===== config.mk =====
export PLATFORM = ihp-sg13g2
export DESIGN_NAME = clk_div_monitor
export DESIGN_NICKNAME = d
export VERILOG_FILES = /design/src/rtl/clk_div_monitor.sv
export SDC_FILE = /design/constraint.sdc
export NUM_CORES = 1
export LEC_CHECK = 0
export BUFFER_PORTS_ARGS = -buffer_cell sg13g2_buf_2
export CAP_MARGIN = 25
export CORE_MARGIN = 20
export CORE_UTILIZATION = 60
export CTS_BUF_LIST = sg13g2_buf_4
export DETAILED_ROUTE_END_ITERATION = 8
export PLACE_DENSITY = 0.95
export SYNTH_ARGS = -nofsm -noshare
export SYNTH_HDL_FRONTEND = slang
export SYNTH_SLANG_ARGS = --single-unit

===== constraint.sdc =====
create_clock -name clk -period 2.6 [get_ports clk]
set_input_delay 0.52 -clock clk [delete_from_list [all_inputs] [get_ports clk]]
set_output_delay 0.52 -clock clk [all_outputs]
set_load 0.03 [all_outputs]

===== src/rtl/clk_div_monitor.sv =====
// clk_div_monitor: checks two divided clocks generated in the clk domain.
// Both inputs are edge-detected and timed in clk cycles. Each measured period,
// high time and the relative phase of the two clocks is compared against the
// expected values. The block reports lock, a one-cycle error strike, sticky
// error causes and the last measured periods.
// Optional feature: define CLK_MON_DUTY_CHECK_EN to build the high-time
// counters and enable the duty check (err_flags[2]). Without it, err_flags[2]
// is tied to 0.
module clk_div_monitor #(
  parameter int EXP_PERIOD_A = 4,
  parameter int EXP_HIGH_A   = 2,
  parameter int EXP_PERIOD_B = 12,
  parameter int EXP_HIGH_B   = 6,
  parameter int LOCK_COUNT   = 4,
  parameter int CNT_W        = 8
) (
  input  logic             clk,
  input  logic             reset,
  input  logic             clk_a_in,
  input  logic             clk_b_in,
  input  logic             clear_err,
  output logic             a_rise,
  output logic             b_rise,
  output logic [CNT_W-1:0] period_a,
  output logic [CNT_W-1:0] period_b,
  output logic             lock,
  output logic             err,
  output logic [4:0]       err_flags
);

  localparam int GW = $clog2(LOCK_COUNT + 1);

  localparam logic [CNT_W-1:0] ONE       = CNT_W'(1);
  localparam logic [CNT_W-1:0] EXP_PA    = CNT_W'(EXP_PERIOD_A);
  localparam logic [CNT_W-1:0] EXP_PB    = CNT_W'(EXP_PERIOD_B);
  // Timeout is flagged on the edge where the counter would reach 2*period.
  localparam logic [CNT_W-1:0] TO_A      = CNT_W'(2 * EXP_PERIOD_A - 1);
  localparam logic [CNT_W-1:0] TO_B      = CNT_W'(2 * EXP_PERIOD_B - 1);
  localparam logic [CNT_W-1:0] PH_LAST   = CNT_W'(EXP_PERIOD_B / EXP_PERIOD_A - 1);
  localparam logic [GW-1:0]    GOOD_ONE  = GW'(1);
  localparam logic [GW-1:0]    GOOD_LAST = GW'(LOCK_COUNT - 1);
  localparam logic [GW-1:0]    GOOD_FULL = GW'(LOCK_COUNT);

  typedef enum logic [1:0] {ACQUIRE, TRACK, LOCKED} state_t;

  // Saturating increment shared by all counters.
  function automatic logic [CNT_W-1:0] sat_inc(input logic [CNT_W-1:0] v);
    return (&v) ? v : v + ONE;
  endfunction

  logic             s_a_p0, s_b_p0;
  logic             d_a_p1, d_b_p1;
  logic             rise_a, rise_b;
  logic [CNT_W-1:0] cnt_a, cnt_b;
  logic             armed_a, armed_b;
  logic [CNT_W-1:0] ph_cnt;
  logic             to_a, to_b, timeout;
  logic             per_err_a, per_err_b, duty_err, ph_err;
  logic [4:0]       causes;
  logic             any_err;
  logic             err_since;
  logic [GW-1:0]    good_cnt;
  state_t           state;

  // Stage p0: sample register, stage p1: delay register for edge detection
  always_ff @(posedge clk) begin
    if (reset) begin
      s_a_p0 <= 1'b0;
      s_b_p0 <= 1'b0;
      d_a_p1 <= 1'b0;
      d_b_p1 <= 1'b0;
    end else begin
      s_a_p0 <= clk_a_in;
      s_b_p0 <= clk_b_in;
      d_a_p1 <= s_a_p0;
      d_b_p1 <= s_b_p0;
    end
  end

  assign rise_a = s_a_p0 & ~d_a_p1;
  assign rise_b = s_b_p0 & ~d_b_p1;

  // A channel that is armed and stays quiet for 2*period has stalled.
  assign to_a    = armed_a & ~rise_a & (cnt_a == TO_A);
  assign to_b    = armed_b & ~rise_b & (cnt_b == TO_B);
  assign timeout = to_a | to_b;

  assign per_err_a = rise_a & armed_a & (cnt_a != EXP_PA);
  assign per_err_b = rise_b & armed_b & (cnt_b != EXP_PB);

  // B must rise together with A, and A may not complete a full B period alone.
  assign ph_err = armed_a & armed_b &
                  ((rise_b & ~rise_a) | (rise_a & ~rise_b & (ph_cnt == PH_LAST)));

`ifdef CLK_MON_DUTY_CHECK_EN
  localparam logic [CNT_W-1:0] EXP_HA = CNT_W'(EXP_HIGH_A);
  localparam logic [CNT_W-1:0] EXP_HB = CNT_W'(EXP_HIGH_B);

  logic             fall_a, fall_b;
  logic [CNT_W-1:0] hi_cnt_a, hi_cnt_b;
  logic [CNT_W-1:0] hi_a, hi_b;

  assign fall_a = ~s_a_p0 & d_a_p1;
  assign fall_b = ~s_b_p0 & d_b_p1;

  // High-time counters: count while high, capture and clear on the fall
  always_ff @(posedge clk) begin
    if (reset) begin
      hi_cnt_a <= '0;
      hi_cnt_b <= '0;
      hi_a     <= '0;
      hi_b     <= '0;
    end else begin
      if (s_a_p0) begin
        hi_cnt_a <= sat_inc(hi_cnt_a);
      end else if (fall_a) begin
        hi_a     <= hi_cnt_a;
        hi_cnt_a <= '0;
      end
      if (s_b_p0) begin
        hi_cnt_b <= sat_inc(hi_cnt_b);
      end else if (fall_b) begin
        hi_b     <= hi_cnt_b;
        hi_cnt_b <= '0;
      end
    end
  end

  assign duty_err = (rise_a & armed_a & (hi_a != EXP_HA)) |
                    (rise_b & armed_b & (hi_b != EXP_HB));
`else
  assign duty_err = 1'b0;
`endif

  assign causes  = {timeout, ph_err, duty_err, per_err_b, per_err_a};
  assign any_err = |causes;

  // Stage p2: period counters, captured periods, rise pulses and arming
  always_ff @(posedge clk) begin
    if (reset) begin
      cnt_a    <= '0;
      cnt_b    <= '0;
      period_a <= '0;
      period_b <= '0;
      a_rise   <= 1'b0;
      b_rise   <= 1'b0;
      armed_a  <= 1'b0;
      armed_b  <= 1'b0;
    end else begin
      a_rise <= rise_a;
      b_rise <= rise_b;
      if (rise_a) begin
        period_a <= cnt_a;
        cnt_a    <= ONE;
        armed_a  <= 1'b1;
      end else begin
        cnt_a <= sat_inc(cnt_a);
        if (to_a) armed_a <= 1'b0;
      end
      if (rise_b) begin
        period_b <= cnt_b;
        cnt_b    <= ONE;
        armed_b  <= 1'b1;
      end else begin
        cnt_b <= sat_inc(cnt_b);
        if (to_b) armed_b <= 1'b0;
      end
    end
  end

  // Counts A rises since the last B rise to catch a missing B edge
  always_ff @(posedge clk) begin
    if (reset) begin
      ph_cnt <= '0;
    end else if (rise_b) begin
      ph_cnt <= '0;
    end else if (rise_a) begin
      ph_cnt <= (ph_cnt == PH_LAST) ? '0 : ph_cnt + ONE;
    end
  end

  // Error strike and sticky causes; a new cause wins over clear_err
  always_ff @(posedge clk) begin
    if (reset) begin
      err       <= 1'b0;
      err_flags <= '0;
    end else begin
      err       <= any_err;
      err_flags <= (clear_err ? 5'b0 : err_flags) | causes;
    end
  end

  // Lock FSM: acquire arming, track good B periods, hold lock until a fault
  always_ff @(posedge clk) begin
    if (reset) begin
      state     <= ACQUIRE;
      good_cnt  <= '0;
      err_since <= 1'b0;
      lock      <= 1'b0;
    end else begin
      err_since <= rise_b ? 1'b0 : (err_since | any_err);
      case (state)
        ACQUIRE: begin
          lock     <= 1'b0;
          good_cnt <= '0;
          if (armed_a && armed_b && !timeout) state <= TRACK;
        end
        TRACK, LOCKED: begin
          if (timeout) begin
            state    <= ACQUIRE;
            good_cnt <= '0;
            lock     <= 1'b0;
          end else if (any_err) begin
            state    <= TRACK;
            good_cnt <= '0;
            lock     <= 1'b0;
          end else if (state == TRACK && rise_b && !err_since) begin
            if (good_cnt == GOOD_LAST) begin
              state    <= LOCKED;
              good_cnt <= GOOD_FULL;
              lock     <= 1'b1;
            end else begin
              good_cnt <= good_cnt + GOOD_ONE;
            end
          end
        end
        default: begin
          state    <= ACQUIRE;
          good_cnt <= '0;
          lock     <= 1'b0;
        end
      endcase
    end
  end

endmodule


==> results.tsv, run 1 <==
stage	metric	value	unit
place	Placed Area	5668	um^2
yosys	top_reg_cell synth	dfrbpq_1	
flow_run	Max Cap Viol	0	
timing	Max transition margin	88.05	%
global_route	first-pass GRT wire length	13540	um
worst_setup_path	Worst setup EP type	register	
yosys	most instantiated library cell after synthesis	dfrbpq_1	
min_path	Hold Crit Start	s_a_p0	
die	Die H	131.0	um
final_layout	area of the multi-input gates	1912	um^2
yosys	Cells after Synth	281	
clock_tree	worst skew pair latency	0.28	ns
power	leakage	0.1520	uW
final_layout	Nets	394	
final_layout	# diodes	0	
yosys	Synth top cells by count	dfrbpq_1 (60), nand2_1 (38), a21oi_1 (31)	
worst_setup_path	critical path required time	2.72	ns
clock_tree	Num CTS Buffers	17	
clock_tree	H-Tree Depth	4	
outcome	failing checks	fanout limit	
yosys	YS warnings	1	
timing	minimum clock period	1.348	ns
place	IO Port Bufs	28	
drt	WL/cell	21.11	um
drt	DR DRC count	0	
die	Site Rows	23	
worst_setup_path	CP arrival	1.47	ns
die	Die X	131.0	um
global_route	largest net degree at the start of global routing	17	
yosys	Distinct cells, synth	28	
clock_tree	Post-CTS Repair Setup Buffers	0	
die	Core ar.	7887	um^2
timing	endpoints failing setup	0	
yosys	syn_area_per_cell	17.69	um^2
timing	fmax	741.7	MHz
yosys	share of the synthesized area in the top cell type	59.12	%
outcome	status	complete, but fails checks	
final_layout	cell area after layout	5937	um^2
final_layout	P&R area growth vs syn	19.42	%
clock_tree	clock slew at reported path FFs	0.04	ns
final_layout	fill count	345	
power	Peak VDD IR	2.150	mV
clock_tree	Clock Sinks	60	
timing	actual slew at the worst max-slew pin	0.2997	ns
timing	Hold Fails Final Rpt	0	
clock_tree	clock buffer depth	2	
timing	max-fanout violation count	1	
global_route	vias in the first global route	2203	
power	pwr/cell area	302.8	nW/um^2
drt	Via Count	2168	
drt	post-route ant nets	0	
drt	Via density	5.545	
drt	drt pass-1 iters	5	
clock_tree	clk root buf	buf_4	
timing	RSZ-0062 raised after global routing	no	
yosys	top post-synthesis cells by area	dfrbpq_1 (59%), a21oi_1 (5.7%), nand2_1 (5.5%), nor2_1 (4.1%), nor2b_1 (2.9%)	
min_path	HP Class	reg2reg	
clock_tree	CTS Hold Bufs	0	
worst_setup_path	CP Launch Point	s_a_p0	
final_layout	Register Area	2939	um^2
clock_tree	CTS tree	done	
final_layout	share of cells above drive strength 1	12.53	%
timing	final cycle utilization of the critical path	51.86	%
die	num ports	30	
yosys	Yosys reg bits	60	
die	die area	17170	um^2
timing	total negative slack	0	ns
worst_setup_path	CP Class	reg2reg	
yosys	Synth Cell Area	4971	um^2
place	Placer Congestion	0.4896	
worst_setup_path	Max FO, Critical Path	7	
global_route	grt total ovfl	0	
die	TAP cells	0	
drt	wirelength, routed	8255	um
die	Initial Util	63.03	%
yosys	Yosys top cell by area	dfrbpq_1	
global_route	Total GRT Usage	7.018	%
worst_setup_path	startpoint class of the critical path	register	
timing	final worst clock skew	0.004342	ns
place	DP Wirelength	6176	um
yosys	post-synthesis sequential area ratio	59.12	%
clock_tree	# resized after CTS	0	
timing	Slew Viols, Final	0	
drt	DRT iter0 DRCs	112	
global_route	initial antenna violation count	0	
worst_setup_path	RR Startpoint	s_a_p0	
critical path: stages (launching register included):
cell and delay, ns:
dfrbpq_1 0.20, nor2b_2 0.14, buf_1 0.17, nor2_1 0.07, a22oi_1 0.17, nand3_1 0.23
nor4_1 0.20
where the power goes:
part           internal [uW]  switching [uW]  total, uW
sequential              1270            10.0       1280
clock                    241             209        451
combinational           22.3            47.1       69.5
cells by family after synthesis:
kind of cell              share of synthesized area, %
DFF                                              59.12
xor gates and xnor gates                         4.380
buffers and inverters                            2.117
other                                           0.2920
and+or+nand+nor                                  27.19
AOI/OAI and AO/OA                                6.896
layer usage:
metal	vias up	track usage (%)	wire length, um
Metal1	1145	-	-
Metal5	-	0	40
Metal4	6	0.1635	328
Metal2	954	19.07	4675
Metal3	63	10.04	3211
cell type report:
type	instances	area share (%)
repair buffers	40	5.746
clock buffers	17	4.156
inverters	6	0.5501
clock inverters	4	0.3667
tie cells	61	7.457
multi-input cells	203	32.21
flip-flops and latches	60	49.51
registers in the layout, summed over array words and instances (netlist names), 2 cells and up:
signal     flops
state          2
period_a       8
ph_cnt         8
good_cnt       3
cnt_b          8
cnt_a          8
period_b       8
err_flags      4
layout by cell type (no fill, tap or decap):
| master | synthesis | final |
|---|---|---|
| dfrbpq_1 | 60 | 60 |
| tiehi | 1 | 60 |
| nand2_1 | 38 | 38 |
| a21oi_1 | 31 | 31 |
| nor2_1 | 28 | 28 |
| buf_2 | 0 | 28 |
| buf_4 | 0 | 17 |
| nor2b_1 | 16 | 16 |
| and2_1 | 13 | 13 |
| nand3_1 | 13 | 13 |
| buf_1 | 10 | 12 |
| nand2b_1 | 10 | 10 |
| inv_1 | 6 | 10 |
| xor2_1 | 8 | 8 |
| xnor2_1 | 7 | 7 |
| nor4_1 | 7 | 7 |
| nor3_1 | 6 | 6 |
| and3_1 | 5 | 5 |
| and4_1 | 4 | 4 |
| nand4_1 | 3 | 3 |
| o21ai_1 | 3 | 3 |
| a22oi_1 | 2 | 2 |
| nor4_2 | 2 | 2 |
| or2_1 | 2 | 2 |
| nor2b_2 | 1 | 1 |
| nand2b_2 | 1 | 1 |
| or4_1 | 1 | 1 |
| or3_1 | 1 | 1 |
| a21o_1 | 1 | 1 |
| tielo | 1 | 1 |
metrics by stage:
stage	util (%)	setup slack (ns)	instances	total power [uW]	hold slack [ns]
floorplan	-	1.495	340	1338	0.2669
global placement	71.87	1.292	370	1354	0.2767
detailed placement	71.87	1.264	370	1357	0.2840
CTS	75.27	1.252	391	1805	0.2944
global route	75.27	1.149	391	1852	0.3086
finish	75.27	1.252	391	1798	0.2968
worst paths after layout:
| kind | end | cells past startpoint | slack [ns] |
|---|---|---|---|
| setup / recovery | lock | 6 | 1.25 |
| hold / removal | d_a_p1 | 1 | 0.30 |
| setup reg to reg | lock | 6 | 1.25 |
| hold reg to reg | d_a_p1 | 1 | 0.30 |
Power figures use the tool's default switching activity.
==> inputs of run 2 (changes only) <==
--- a/config.mk
+++ b/config.mk
@@ -8,10 +8,10 @@
 export BUFFER_PORTS_ARGS = -buffer_cell sg13g2_buf_2
 export CAP_MARGIN = 25
 export CORE_MARGIN = 20
-export CORE_UTILIZATION = 60
+export CORE_UTILIZATION = 59
 export CTS_BUF_LIST = sg13g2_buf_4
 export DETAILED_ROUTE_END_ITERATION = 8
-export PLACE_DENSITY = 0.95
+export PLACE_DENSITY = 0.94
 export SYNTH_ARGS = -nofsm -noshare
 export SYNTH_HDL_FRONTEND = slang
 export SYNTH_SLANG_ARGS = --single-unit
==> constraint.sdc (replaced) <==
create_clock -name clk -period 1.4 [get_ports clk]
set_input_delay 0.28 -clock clk [delete_from_list [all_inputs] [get_ports clk]]
set_output_delay 0.28 -clock clk [all_outputs]
set_load 0.03 [all_outputs]
==> run 2 against run 1 <==
Compared with the run above: the flow still finishes with violations (fanout limit); sequential share of layout area is 0.060 points lower; worst setup slack worse by 1.1 ns; cell count is 0.26% higher; worst hold slack worse by 0.14 ns; sequential cell count stayed put; critical path depth is 1 lower; power is 86% higher; count of clock-buffer cells in the layout stayed put; fmax is 7.0% higher; largest cell class unchanged.
==> results.tsv, run 2 (synthesis results as in run 1) <==
stage	metric	value	unit	change
global_route	Total GRT Usage	6.657	%	-0.36 points
drt	WL/cell	20.10	um	-4.8%
die	TAP cells	0		unchanged
min_path	hold depth	2		+1
global_route	layer with the highest usage	Metal2		
die	Die X	131.8	um	+0.59%
drt	DRT iter0 DRCs	83		-26%
clock_tree	Num CTS Buffers	17		unchanged
die	num ports	30		unchanged
clock_tree	# resized after CTS	0		unchanged
clock_tree	Clock Sinks	60		unchanged
final_layout	share of cells above drive strength 1	12.50	%	-0.032 points
drt	post-route ant nets	0		unchanged
timing	endpoints failing setup	0		unchanged
worst_setup_path	Reg-to-Reg End	good_cnt[2]		
timing	max-fanout violation count	1		unchanged
clock_tree	clock buffer depth	2		unchanged
die	die area	17370	um^2	+1.2%
clock_tree	CTS tree	done		
global_route	global routing usage on Metal2	18.30	%	-0.77 points
final_layout	# diodes	0		unchanged
place	Placer Congestion	0.4760		-2.8%
timing	final cycle utilization of the critical path	90.02	%	+38 points
worst_setup_path	CP Class	reg2reg		
global_route	first-pass GRT wire length	12780	um	-5.6%
timing	RSZ-0062 raised after global routing	no		
clock_tree	H-Tree Depth	4		unchanged
outcome	failing checks	fanout limit		
worst_setup_path	CP arrival	1.39	ns	-0.08 ns
worst_setup_path	CP Launch Point	cnt_b[6]		
timing	minimum clock period	1.260	ns	-0.08801 ns
global_route	grt total ovfl	0		unchanged
timing	actual slew at the worst max-slew pin	0.2212	ns	-0.07845 ns
clock_tree	clock slew at reported path FFs	0.04	ns	about the same
drt	Via density	5.449		-1.7%
drt	drt pass-1 iters	4		-1
outcome	status	complete, but fails checks		
timing	final worst clock skew	0.007384	ns	+0.003042 ns
power	pwr/cell area	561.5	nW/um^2	+85%
place	DP Wirelength	5979	um	-3.2%
worst_setup_path	critical path required time	1.53	ns	-1.19 ns
worst_setup_path	Worst setup EP type	register		
worst_setup_path	Worst R2R Path Depth	5		-1
final_layout	most frequent cells in the layout	dfrbpq_1 (60), tiehi (60), nand2_1 (38), a21oi_1 (31)		
global_route	largest net degree at the start of global routing	17		unchanged
timing	fmax	793.4	MHz	+7.0%
min_path	Worst Hold Path EP	s_b_p0		
die	Die H	131.8	um	+0.59%
drt	wirelength, routed	7879	um	-4.6%
die	Initial Util	62.70	%	-0.33 points
timing	Max transition margin	91.18	%	+3.1 points
worst_setup_path	startpoint class of the critical path	register		
final_layout	Nets	395		+0.25%
worst_setup_path	RR Startpoint	cnt_b[6]		
timing	total negative slack	0	ns	unchanged
power	Peak VDD IR	5.964	mV	+180%
final_layout	P&R area growth vs syn	19.56	%	
worst_setup_path	r2r setup slk	0.14	ns	-1.11 ns
worst_setup_path	Max FO, Critical Path	8		+1
drt	DR DRC count	0		unchanged
drt	Via Count	2136		-1.5%
place	IO Port Bufs	28		unchanged
global_route	Metal3 Track Usage GR	9.460	%	-0.58 points
global_route	vias in the first global route	2113		-4.1%
global_route	initial antenna violation count	0		unchanged
die	Core ar.	7929	um^2	+0.53%
timing	Hold Fails Final Rpt	0		unchanged
flow_run	Max Cap Viol	0		unchanged
min_path	HP Class	in2reg		
timing	Slew Viols, Final	0		unchanged
die	Site Rows	23		unchanged
min_path	Hold Crit Start	clk_b_in		
clock_tree	Post-CTS Repair Setup Buffers	0		unchanged
power	leakage	0.1533	uW	+0.85%
clock_tree	CTS Hold Bufs	0		unchanged
global_route	Metal4 usage	0	%	-0.16 points
timing	final hold slack	0.1542	ns	-0.1425 ns
clock_tree	worst skew pair latency	0.28	ns	about the same
clock_tree	clk root buf	buf_4		
run 2: final cells by class:
class,count,area (um^2)
fill,339,1985
inverter,6,32.66
clock buffer,17,246.8
clock inverter,4,21.77
timing repair buffer,41,348.4
sequential,60,2939
tie,61,442.7
multi-input combinational,203,1912
run 2: how the worst max path moves through the flow:
stage               slack (ns)     endpoint  depth (start not counted)
global placement          0.25  good_cnt[0]                          5
detailed placement        0.16  good_cnt[2]                          5
floorplan                 0.37  good_cnt[0]                          5
finish                    0.14  good_cnt[2]                          5
global route              0.04         lock                          5
CTS                       0.14  good_cnt[2]                          5
run 2: metrics by stage:
stage          cells  setup WS, ns  power (uW)  utilization [%]  instance area (um^2)
6_report         392        0.1397        3338            74.97                  5944
5_1_grt          392       0.04207        3442            74.97                  5944
4_1_cts          392        0.1444        3357            74.97                  5944
3_5_place_dp     371        0.1573        2521            71.58                  5675
3_3_place_gp     371        0.2465        2515            71.58                  5675
2_1_floorplan    340        0.3681        2485                -                  5400
run 2: worst max-delay path, cell delays in order (launching register included):
cell and delay, ns:
dfrbpq_1 0.24, nor4_1 0.20, nand4_1 0.15, nand3_1 0.12, nand3_1 0.21, nor4_1 0.19
run 2: power breakdown:
| group | total, uW | internal [uW] | switching, uW |
|---|---|---|---|
| logic | 126 | 41.9 | 84.1 |
| registers | 2370 | 2350 | 18.2 |
| clock network | 839 | 448 | 391 |
| total | 3340 | 2840 | 493 |
run 2: per-layer routing:
layer / wire [um] / vias to the layer above / part of all wire [%]
Metal1: - / 1159 / -
Metal2: 4381 / 910 / 56
Metal3: 3085 / 65 / 39
Metal4: 408 / 2 / 5.2
Metal5: 3 / - / 0.038
==> inputs of run 3 (changes only) <==
--- a/config.mk
+++ b/config.mk
@@ -5,13 +5,14 @@
 export SDC_FILE = /design/constraint.sdc
 export NUM_CORES = 1
 export LEC_CHECK = 0
+export ABC_AREA = 1
 export BUFFER_PORTS_ARGS = -buffer_cell sg13g2_buf_2
 export CAP_MARGIN = 25
 export CORE_MARGIN = 20
-export CORE_UTILIZATION = 59
+export CORE_UTILIZATION = 60
 export CTS_BUF_LIST = sg13g2_buf_4
 export DETAILED_ROUTE_END_ITERATION = 8
-export PLACE_DENSITY = 0.94
+export PLACE_DENSITY = 0.95
 export SYNTH_ARGS = -nofsm -noshare
 export SYNTH_HDL_FRONTEND = slang
 export SYNTH_SLANG_ARGS = --single-unit
==> constraint.sdc (replaced) <==
create_clock -name clk -period 1.6 [get_ports clk]
set_input_delay 0.32 -clock clk [delete_from_list [all_inputs] [get_ports clk]]
set_output_delay 0.32 -clock clk [all_outputs]
set_load 0.03 [all_outputs]
==> run 3 against run 2 <==
Compared with the run above: power decreased by 12%; sequential share of layout area rose by 0.091 points; synthesized area hardly changed; the run still ends with fanout limit unresolved; global-route usage is 0.14 points higher.
==> results.tsv, run 3 <==
stage	metric	value	unit	change
worst_setup_path	CP delay by family, top	simple AND/OR/NAND/NOR gates		
timing	final cycle utilization of the critical path	79.84	%	-10 points
worst_setup_path	Worst setup EP type	register		
yosys	Yosys top cell by area	dfrbpq_1		
yosys	post-synthesis sequential area ratio	59.08	%	about the same
place	Placer Congestion	0.5057		+6.2%
drt	Metal3 routed WL	3486	um	+13%
final_layout	share of cells above drive strength 1	16.90	%	+4.4 points
timing	final hold slack	0.1869	ns	+0.03271 ns
outcome	status	complete, but fails checks		
timing	minimum clock period	1.277	ns	+0.01709 ns
worst_setup_path	CP cell instances	nand2_2 > inv_1 > nand4_1 > nor3_2 > nand2_2 > nand2_1 > nor2_1 > nor3_1		
drt	Metal2 WL	4143	um	-5.4%
worst_setup_path	CP Class	reg2reg		
worst_setup_path	r2r setup slk	0.32	ns	+0.18 ns
clock_tree	clock buffer depth	2		unchanged
power	Peak VDD IR	6.285	mV	+5.4%
clock_tree	CTS Hold Bufs	0		unchanged
min_path	HP Class	in2reg		
die	num ports	30		unchanged
die	Site Rows	23		unchanged
timing	Hold Fails Final Rpt	0		unchanged
min_path	Hold Crit Start	reset		
die	TAP cells	0		unchanged
power	pwr/cell area	496.9	nW/um^2	-12%
power	leakage	0.1491	uW	-2.8%
die	Core ar.	7887	um^2	-0.53%
drt	drt pass-1 iters	4		unchanged
outcome	failing checks	fanout limit		
clock_tree	CTS tree	done		
yosys	syn_area_per_cell	16.00	um^2	-9.6%
yosys	Distinct cells, synth	27		-3.6%
place	IO Port Bufs	28		unchanged
global_route	first-pass GRT wire length	13020	um	+1.9%
timing	fmax	782.8	MHz	-1.3%
clock_tree	worst skew pair latency	0.28	ns	about the same
yosys	Synth top cells by count	dfrbpq_1 (60), nand2_1 (53), inv_1 (42), nor2_1 (42), o21ai_1 (23)		
final_layout	fill count	355		+4.7%
worst_setup_path	startpoint class of the critical path	register		
final_layout	most frequent cells in the layout	dfrbpq_1 (60), tiehi (60), nand2_1 (53), inv_1 (46), nor2_1 (42)		
die	die area	17180	um^2	-1.1%
yosys	top_reg_cell synth	dfrbpq_1		
flow_run	Max Cap Viol	0		unchanged
die	Die H	131.1	um	-0.56%
yosys	Yosys reg bits	60		unchanged
die	Initial Util	63.08	%	+0.38 points
global_route	largest net degree at the start of global routing	17		unchanged
timing	endpoints failing setup	0		unchanged
drt	DRT iter0 DRCs	114		+37%
global_route	initial antenna violation count	0		unchanged
worst_setup_path	CP Launch Point	cnt_a[0]		
drt	post-route ant nets	0		unchanged
drt	Via density	5.226		-4.1%
timing	RSZ-0062 raised after global routing	no		
clock_tree	Num CTS Buffers	17		unchanged
global_route	Total GRT Usage	6.796	%	+0.14 points
drt	wirelength, routed	7940	um	+0.77%
worst_setup_path	Critical Path Stages	8		+3
drt	uppermost layer routed	Metal4		
yosys	YS warnings	1		unchanged
die	Die X	131.1	um	-0.56%
yosys	share of the synthesized area in the top cell type	59.08	%	about the same
place	DP Wirelength	6297	um	+5.3%
yosys	most instantiated library cell after synthesis	dfrbpq_1		
worst_setup_path	critical path required time	1.74	ns	+0.21 ns
worst_setup_path	WP buf/inv	1		+1
global_route	vias in the first global route	2209		+4.5%
worst_setup_path	RR Startpoint	cnt_a[0]		
worst_setup_path	CP max stage cell	nand4_1		
worst_setup_path	Max FO, Critical Path	4		-4
global_route	grt total ovfl	0		unchanged
worst_setup_path	slowest cell delay on critical path	0.22	ns	-0.02 ns
timing	Max transition margin	90.84	%	-0.34 points
worst_setup_path	Worst R2R Path Depth	8		+3
timing	Slew Viols, Final	0		unchanged
drt	Metal4 WL post-DR	310	um	-24%
clock_tree	H-Tree Depth	4		unchanged
yosys	Synth Cell Area	4975	um^2	about the same
worst_setup_path	critical path's most frequent cell	nand2_2		
drt	Via Count	2195		+2.8%
timing	final worst clock skew	0.004690	ns	-0.002694 ns
worst_setup_path	CP arrival	1.41	ns	+0.02 ns
clock_tree	# resized after CTS	0		unchanged
min_path	Worst Hold Path EP	s_a_p0		
yosys	top post-synthesis cells by area	dfrbpq_1 (59%), nand2_1 (7.7%), nor2_1 (6.1%), inv_1 (4.6%), o21ai_1 (4.2%)		
clock_tree	clk root buf	buf_4		
clock_tree	Post-CTS Repair Setup Buffers	0		unchanged
worst_setup_path	Reg-to-Reg End	cnt_a[2]		
clock_tree	Clock Sinks	60		unchanged
min_path	hold depth	2		unchanged
timing	total negative slack	0	ns	unchanged
clock_tree	clock slew at reported path FFs	0.04	ns	about the same
timing	actual slew at the worst max-slew pin	0.2298	ns	+0.008595 ns
final_layout	Nets	423		+7.1%
final_layout	P&R area growth vs syn	19.26	%	
drt	WL/cell	18.90	um	-5.9%
drt	DR DRC count	0		unchanged
yosys	Cells after Synth	311		+11%
timing	max-fanout violation count	1		unchanged
final_layout	# diodes	0		unchanged
run 3: final cells by class:
| type | instances | area (um^2) | share of cell area [%] |
|---|---|---|---|
| tie | 61 | 442.7 | 7.462 |
| multi-input combinational | 194 | 1691 | 28.50 |
| clock buffer | 17 | 246.8 | 4.159 |
| clock inverter | 4 | 21.77 | 0.3670 |
| inverter | 49 | 286.7 | 4.832 |
| timing repair buffer | 35 | 304.8 | 5.138 |
| sequential | 60 | 2939 | 49.54 |
run 3: worst max-delay path by stage:
| stage | end |
|---|---|
| after floorplan | ph_cnt[7] |
| after global placement | ph_cnt[1] |
| after detailed placement | ph_cnt[1] |
| after CTS | cnt_a[2] |
| after global routing | cnt_a[2] |
| final | cnt_a[2] |
run 3: power by group:
group          internal, uW  switching (uW)
combinational          39.1            97.2
sequential             2070            14.3
clock                   392             339
total                  2500             450
run 3: cell families after synthesis:
kind of cell | share of synthesized area, %
DFF | 59.08
and+or+nand+nor | 24.80
other | 0.2918
AOI/OAI and AO/OA | 8.315
buffers and inverters | 6.637
xor gates and xnor gates | 0.8753
run 3: worst register-to-register path: cells and delay by family, from the launching register on:
kind,cells,stage delay (ns)
and+or+nand+nor,7,0.86
DFF,1,0.21
buffers and inverters,1,0.07
run 3: metal layers:
layer | up-vias | global-route usage [%]
Metal5 | - | 0
Metal1 | 1184 | -
Metal4 | 0 | 0.1635
Metal2 | 961 | 17.28
Metal3 | 50 | 10.61
run 3: stage by stage:
stage	std cells	cell area [um^2]	power, uW	setup WS, ns	util [%]
finish	420	5933	2948	0.3226	75.22
global route	420	5933	3033	0.1869	75.22
CTS	420	5933	2956	0.3374	75.22
detailed placement	399	5665	2233	0.3324	71.82
global placement	399	5665	2225	0.3838	71.82
floorplan	370	5403	2197	0.5625	-
